**config.mk**
```make
export PLATFORM = asap7
export DESIGN_NAME = uart_echo_buffer
export DESIGN_NICKNAME = d
export VERILOG_FILES = /design/src/rtl/uart_echo_buffer_pkg.sv /design/src/rtl/uart_echo_buffer_sync_fifo.sv /design/src/rtl/uart_echo_buffer.sv
export SDC_FILE = /design/constraint.sdc
export NUM_CORES = 1
export LEC_CHECK = 0
export BUFFER_PORTS_ARGS = -buffer_cell BUFx2_ASAP7_75t_R
export CAP_MARGIN = 20
export CORE_MARGIN = 1.5
export CORE_UTILIZATION = 60
export CORNER = BC
export CTS_BUF_LIST = BUFx8_ASAP7_75t_R
export DETAILED_ROUTE_END_ITERATION = 10
export PLACE_DENSITY = 0.8
export SLEW_MARGIN = 30
export SYNTH_ARGS = -nofsm -noshare
export SYNTH_HDL_FRONTEND = slang
export SYNTH_SLANG_ARGS = --single-unit
```
**constraint.sdc**
```tcl
# times in ps, capacitances in fF
create_clock -name clk -period 370 [get_ports clk]
set_input_delay 74 -clock clk [delete_from_list [all_inputs] [get_ports clk]]
set_output_delay 74 -clock clk [all_outputs]
set_load 0.5 [all_outputs]
```
**src/rtl/uart_echo_buffer_pkg.sv**
```systemverilog
`default_nettype none
// ============================================================================
// Module   : uart_echo_buffer_pkg
// Purpose  : Shared types and constants for the UART echo buffer: tx FSM
//            state encoding, busy timeout, error counter width and a
//            saturating increment helper.
// Revision : 1.0 - initial release
// ============================================================================
package uart_echo_buffer_pkg;

  // Transmit handshake states (2-bit encoding)
  typedef enum logic [1:0] {
    ST_IDLE      = 2'd0,
    ST_WAIT_BUSY = 2'd1,
    ST_WAIT_DONE = 2'd2
  } tx_state_e;

  // Cycles to wait for uart_tx to raise busy before assuming the byte went out
  localparam int BUSY_TIMEOUT = 4;
  localparam int BUSY_TMR_W   = $clog2(BUSY_TIMEOUT);

  // Width of the rx error statistics counter
  localparam int ERR_CNT_W    = 8;

  // Increment that sticks at all-ones instead of wrapping
  function automatic logic [ERR_CNT_W-1:0] sat_inc(input logic [ERR_CNT_W-1:0] v);
    return (v == '1) ? v : v + ERR_CNT_W'(1);
  endfunction

endpackage
`default_nettype wire

```
**src/rtl/uart_echo_buffer_sync_fifo.sv**
```systemverilog
`default_nettype none
// ============================================================================
// Module   : uart_echo_buffer_sync_fifo
// Purpose  : DEPTH x 8 synchronous FIFO with first-word-fall-through head.
//            A write while full is only taken when a read happens on the
//            same edge, so the occupancy stays at DEPTH.
// Revision : 1.0 - initial release
// ============================================================================
module uart_echo_buffer_sync_fifo #(
  parameter int DEPTH  = 16,
  parameter int ADDR_W = 4
) (
  input  logic              clk,
  input  logic              rstn,
  input  logic              wr_en,
  input  logic [7:0]        wr_data,
  input  logic              rd_en,
  output logic [7:0]        rd_data,
  output logic [ADDR_W:0]   count,
  output logic              full,
  output logic              empty
);

  // Storage is not reset: pointers alone define which entries are valid
  logic [7:0]      mem_q [DEPTH];

  // Pointers carry one extra wrap bit so wr-rd gives 0..DEPTH directly
  logic [ADDR_W:0] wr_ptr_q, wr_ptr_d;
  logic [ADDR_W:0] rd_ptr_q, rd_ptr_d;
  logic            wr_fire;
  logic            rd_fire;

  assign count   = wr_ptr_q - rd_ptr_q;
  assign full    = (count == (ADDR_W+1)'(DEPTH));
  assign empty   = (count == '0);
  assign rd_fire = rd_en & ~empty;
  assign wr_fire = wr_en & (~full | rd_fire);
  assign rd_data = mem_q[rd_ptr_q[ADDR_W-1:0]];

  // Next-pointer computation; pointers wrap naturally modulo 2*DEPTH
  always_comb begin
    wr_ptr_d = wr_ptr_q;
    rd_ptr_d = rd_ptr_q;
    if (wr_fire) wr_ptr_d = wr_ptr_q + (ADDR_W+1)'(1);
    if (rd_fire) rd_ptr_d = rd_ptr_q + (ADDR_W+1)'(1);
  end

  // Pointer registers; reset empties the FIFO
  always_ff @(posedge clk or negedge rstn) begin
    if (!rstn) begin
      wr_ptr_q <= '0;
      rd_ptr_q <= '0;
    end else begin
      wr_ptr_q <= wr_ptr_d;
      rd_ptr_q <= rd_ptr_d;
    end
  end

  // Entry write on an accepted push
  always_ff @(posedge clk) begin
    if (wr_fire) mem_q[wr_ptr_q[ADDR_W-1:0]] <= wr_data;
  end

endmodule
`default_nettype wire

```
**src/rtl/uart_echo_buffer.sv**
```systemverilog
`default_nettype none
// ============================================================================
// Module   : uart_echo_buffer
// Purpose  : Buffered loopback between uart_rx and uart_tx. Good received
//            bytes are queued and replayed through the tx_start/tx_busy
//            handshake; tracks FIFO level, sticky overflow and a saturating
//            rx error count.
// Revision : 1.0 - initial release
// ============================================================================
module uart_echo_buffer
  import uart_echo_buffer_pkg::*;
#(
  parameter int DEPTH  = 16,
  parameter int ADDR_W = 4
) (
  input  logic                 clk,
  input  logic                 rstn,
  input  logic [7:0]           rx_data,
  input  logic                 rx_done,
  input  logic                 rx_error,
  input  logic                 tx_busy,
  input  logic                 clr_status,
  output logic [7:0]           tx_data,
  output logic                 tx_start,
  output logic [ADDR_W:0]      fifo_count,
  output logic                 overflow,
  output logic [ERR_CNT_W-1:0] err_cnt
);

  logic                  push_req;
  logic                  launch;
  logic                  fifo_full;
  logic                  fifo_empty;
  logic [7:0]            fifo_head;

  logic                  overflow_q, overflow_d;
  logic [ERR_CNT_W-1:0]  err_cnt_q, err_cnt_d;

  tx_state_e             state_q;
  logic [7:0]            tx_data_q;
  logic                  tx_start_q;
  logic [BUSY_TMR_W-1:0] timer_q;

  // A byte flagged with an error is never queued
  assign push_req = rx_done & ~rx_error;

  // Launch doubles as the FIFO pop: only from IDLE with data and tx free
  assign launch   = (state_q == ST_IDLE) & ~fifo_empty & ~tx_busy;

  uart_echo_buffer_sync_fifo #(
    .DEPTH  (DEPTH),
    .ADDR_W (ADDR_W)
  ) u_fifo (
    .clk     (clk),
    .rstn    (rstn),
    .wr_en   (push_req),
    .wr_data (rx_data),
    .rd_en   (launch),
    .rd_data (fifo_head),
    .count   (fifo_count),
    .full    (fifo_full),
    .empty   (fifo_empty)
  );

  // Status bookkeeping; a clear request overrides any same-cycle event
  always_comb begin
    overflow_d = overflow_q;
    err_cnt_d  = err_cnt_q;
    if (clr_status) begin
      overflow_d = 1'b0;
      err_cnt_d  = '0;
    end else begin
      if (push_req && fifo_full && !launch) overflow_d = 1'b1;
      if (rx_error)                         err_cnt_d  = sat_inc(err_cnt_q);
    end
  end

  // Status registers
  always_ff @(posedge clk or negedge rstn) begin
    if (!rstn) begin
      overflow_q <= 1'b0;
      err_cnt_q  <= '0;
    end else begin
      overflow_q <= overflow_d;
      err_cnt_q  <= err_cnt_d;
    end
  end

  // Transmit FSM with registered tx_data/tx_start; WAIT_BUSY times out so a
  // uart_tx that never acknowledges cannot stall the queue
  always_ff @(posedge clk or negedge rstn) begin
    if (!rstn) begin
      state_q    <= ST_IDLE;
      tx_data_q  <= 8'h00;
      tx_start_q <= 1'b0;
      timer_q    <= '0;
    end else begin
      tx_start_q <= 1'b0;
      case (state_q)
        ST_IDLE: begin
          if (launch) begin
            tx_data_q  <= fifo_head;
            tx_start_q <= 1'b1;
            timer_q    <= '0;
            state_q    <= ST_WAIT_BUSY;
          end
        end
        ST_WAIT_BUSY: begin
          if (tx_busy) begin
            state_q <= ST_WAIT_DONE;
          end else if (timer_q == BUSY_TMR_W'(BUSY_TIMEOUT - 1)) begin
            state_q <= ST_IDLE;
          end else begin
            timer_q <= timer_q + BUSY_TMR_W'(1);
          end
        end
        ST_WAIT_DONE: begin
          if (!tx_busy) state_q <= ST_IDLE;
        end
        default: state_q <= ST_IDLE;
      endcase
    end
  end

  assign tx_data  = tx_data_q;
  assign tx_start = tx_start_q;
  assign overflow = overflow_q;
  assign err_cnt  = err_cnt_q;

endmodule
`default_nettype wire

```
==> impl_metrics.yaml <==
floorplan:
  fp.coreArea_sq_um: 187
  core.rowCount: 50
  io-pin-count: 37
  die_y_um: 16.9
  die-area_sq_um: 285
  die_x_um: 16.9
  start_util_pct: 62.0
cells_and_area:
  area_growth_pct: 6.01
  diodes: 0
  drive_above_1_share_pct: 21.0
  nets: 1002
worst_hold_path:
  hold_class: "in2reg"
route:
  dr.first_iter.drc_count: 214
  drtAntennaViolNets: 0
  drc: 0
  num_vias: 8248
  wirelength_um: 2360
  dr.pass1.iters: 4
  post_drt_wl_per_cell_um: 2.14
  viasPerCell: 7.51
cts:
  cts_sinks: 160
  cts_resized: 0
  cts-buffers-inserted: 17
  clock_path_buffers: 2
  cts_root_buf: "BUFx8"
  tritoncts: "done"
  path_clk_slew_ps: 13
  hold_buffers: 0
  clk_latency_ps: 49
  cts_post_setup_buffers_inserted: 0
  htreeDepth: 4
pwr:
  vdd_drop_max_v: 0.00923
  finalPower_mw: 3.54
  leakagePower_nw: 73.5
  power_density_mw_per_mm2: 28900
synth:
  synth_xor_area_share_pct: 2.10
  synth.avg_cell_area_sq_um: 0.122
  netlist_instances: 948
  synth-simple-area-share_pct: 24.5
  yosys.area_share.adder_pct: 0.176
  synth_compound_area_share_pct: 19.7
  synth_comb_area_leader: "simple AND/OR/NAND/NOR gates"
  syn_area_sq_um: 116
  ys_ff_latch: 160
  synth-seq-area-share_pct: 42.7
  yosysUniqueCellTypes: 33
  ys.warnings.count: 1
timing:
  period_share_pct: 91.0
  post-route-min-period_ps: 337
  fin_skew_ps: 3.51
  rsz0062_at_grt: "false"
  drv_slew: 0
  finalSetupTns_ps: 0
  setup_viol: 0
  slew_headroom_pct: 5.38
  hold_viol: 0
  worstMarginPinSlew_ps: 303
  fmax_ghz: 2.97
global_routing:
  grt_pass1_wl_um: 3640
  overflow: 0
  grt_use_total_pct: 9.96
  grt_max_degree: 115
  grt_pass1_vias: 7107
critical_path:
  crit_arrival_ps: 381
  r2r_setup_slack_ps: 33
  crit_path_start_kind: "flop"
  max_stage_delay_ps: 50
  worstPathMaxFanout: 15
  critPathKind: "reg2reg"
  cp_cell_sequence: "INVx3 > AND2x2 > FAx1 > XNOR2x2 > XNOR2x1 > OR3x1 > AO21x1 > OA211x2 > BUFx3 > AND3x1 > AO21x2"
  required_ps: 415
  slowest_stage: "DFFASRHQNx1"
  worstSetupEndpointType: "flop"
job:
  maxCapViolCount: 0
placement:
  portBuffers: 36
  hpwl_um: 1570
  place_congestion: 0.582
run_status:
  status: "complete, no violations"
==> power breakdown <==
part | total, mW | leakage, nW | switching (mW) | internal, mW
sequential | 1.33 | 24.1 | 0.166 | 1.17
combinational | 1.72 | 46.0 | 0.865 | 0.855
clock | 0.486 | 3.38 | 0.250 | 0.236
total | 3.54 | 73.5 | 1.28 | 2.26
==> placed cells by master (no fill, tap or decap) <==
cell type / Yosys / final
OA31x2: 1 / 1
DFFASRHQNx1: 32 / 32
BUFx6f: 4 / 1
INVx1: 158 / 161
AOI21x1: 2 / 2
INVx4: 0 / 2
AND2x2: 15 / 15
XNOR2x1: 1 / 1
INVx5: 0 / 2
AO21x1: 126 / 126
BUFx8: 0 / 18
AO221x1: 2 / 2
AND3x1: 151 / 151
BUFx3: 10 / 14
NAND2x2: 3 / 3
XOR2x2: 2 / 2
NAND2x1: 87 / 87
OAI21x1: 4 / 4
DFFHQNx1: 128 / 128
AO21x2: 10 / 10
BUFx2: 41 / 36
OA211x2: 68 / 68
FAx1: 1 / 1
OA21x2: 15 / 15
AO22x1: 1 / 1
NOR2x1: 9 / 9
XOR2x1: 1 / 1
NAND3x1: 2 / 2
XNOR2x2: 11 / 11
OR2x2: 4 / 4
OR3x1: 49 / 49
INVx3: 1 / 7
TIEHIx1: 1 / 32
INVx2: 1 / 1
==> synth_stat cells, drive strengths merged <==
cell / number / share of area, %
OA31: 1 / 0.19
OA21: 15 / 1.3
NAND3: 2 / 0.28
AO22: 1 / 0.11
OAI21: 4 / 0.40
TIEHI: 1 / 0.038
OR3: 49 / 3.7
AOI21: 2 / 0.20
XNOR2: 12 / 1.7
AO21: 136 / 10
XOR2: 3 / 0.43
FA: 1 / 0.18
INV: 160 / 6.1
DFFHQN: 128 / 32
NOR2: 9 / 0.68
AND2: 15 / 1.1
DFFASRHQN: 32 / 10
NAND2: 90 / 7.0
AND3: 151 / 11
OA211: 68 / 6.9
OR2: 4 / 0.30
AO221: 2 / 0.25
BUF: 62 / 4.7
==> kinds of logic (layout without fill, tap and decap cells) <==
logic type      after synthesis  in the layout
xor+xnor                     15             15
buf+inv                     222            242
other cells                   1             32
simple gates                320            320
compound gates              229            229
flops                       160            160
fa+ha+maj                     1              1
==> sequential cells by signal (all words and copies together), names as in the netlist <==
register / flops
timer_q: 2
u_fifo.wr_ptr_q: 5
tx_start: 1
tx_data: 8
u_fifo.rd_ptr_q: 5
err_cnt: 8
overflow: 1
u_fifo.mem_q: 128
state_q: 2
==> per-stage QoR <==
| step | instances | hold WS [ps] | setup slack, ps | utilization [%] | cell area (sq um) |
|---|---|---|---|---|---|
| after floorplan | 979 | 40.2 | 60.9 | - | 117 |
| after global placement | 1068 | 41.9 | 40.3 | 63.6 | 119 |
| after detailed placement | 1068 | 41.8 | 36.8 | 63.6 | 119 |
| after CTS | 1099 | 37.7 | 36.8 | 65.8 | 123 |
| after global routing | 1099 | 37.3 | 24.4 | 65.8 | 123 |
| final | 1099 | 39.0 | 33.3 | 65.8 | 123 |
==> path summary, 6_finish.rpt <==
path | from | to | cells past startpoint
setup / recovery | u_fifo.rd_ptr_q[0] | u_fifo.mem_q[15][5] | 11
hold / removal | tx_busy | state_q[1] | 2
setup reg to reg | u_fifo.rd_ptr_q[0] | u_fifo.mem_q[15][5] | 11
hold reg to reg | err_cnt[7] | err_cnt[6] | 1
max in group asynchronous | rstn | u_fifo.rd_ptr_q[0] | 1
min in group asynchronous | rstn | err_cnt[5] | 1
==> per-layer routing <==
metal / vias up / GRT usage, % / routed length (um)
M7: - / 0 / 0
M6: 0 / 0 / 0
M5: 0 / 1.66 / 31
M4: 39 / 2.53 / 323
M3: 600 / 19.0 / 1110
M2: 4432 / 25.4 / 896
M1: 3177 / - / -
==> layout make-up <==
class                      instances  area [sq um]
inverter                         160          7.04
clock buffer                      18          3.15
sequential                       160          49.5
multi-input combinational        565          53.8
timing repair buffer              51          3.99
tie                               32          1.40
fill                             998          63.9
clock inverter                    13         0.948
tap                              100          2.92
==> critical path: cells and delay by family, from the launching register on <==
family          cells  cell delay [ps]
compound gates      3               94
xor+xnor            2               51
fa+ha+maj           1               28
buf+inv             2               46
flops               1               50
simple gates        3               58
No activity file was read; power rests on OpenSTA's default activity.
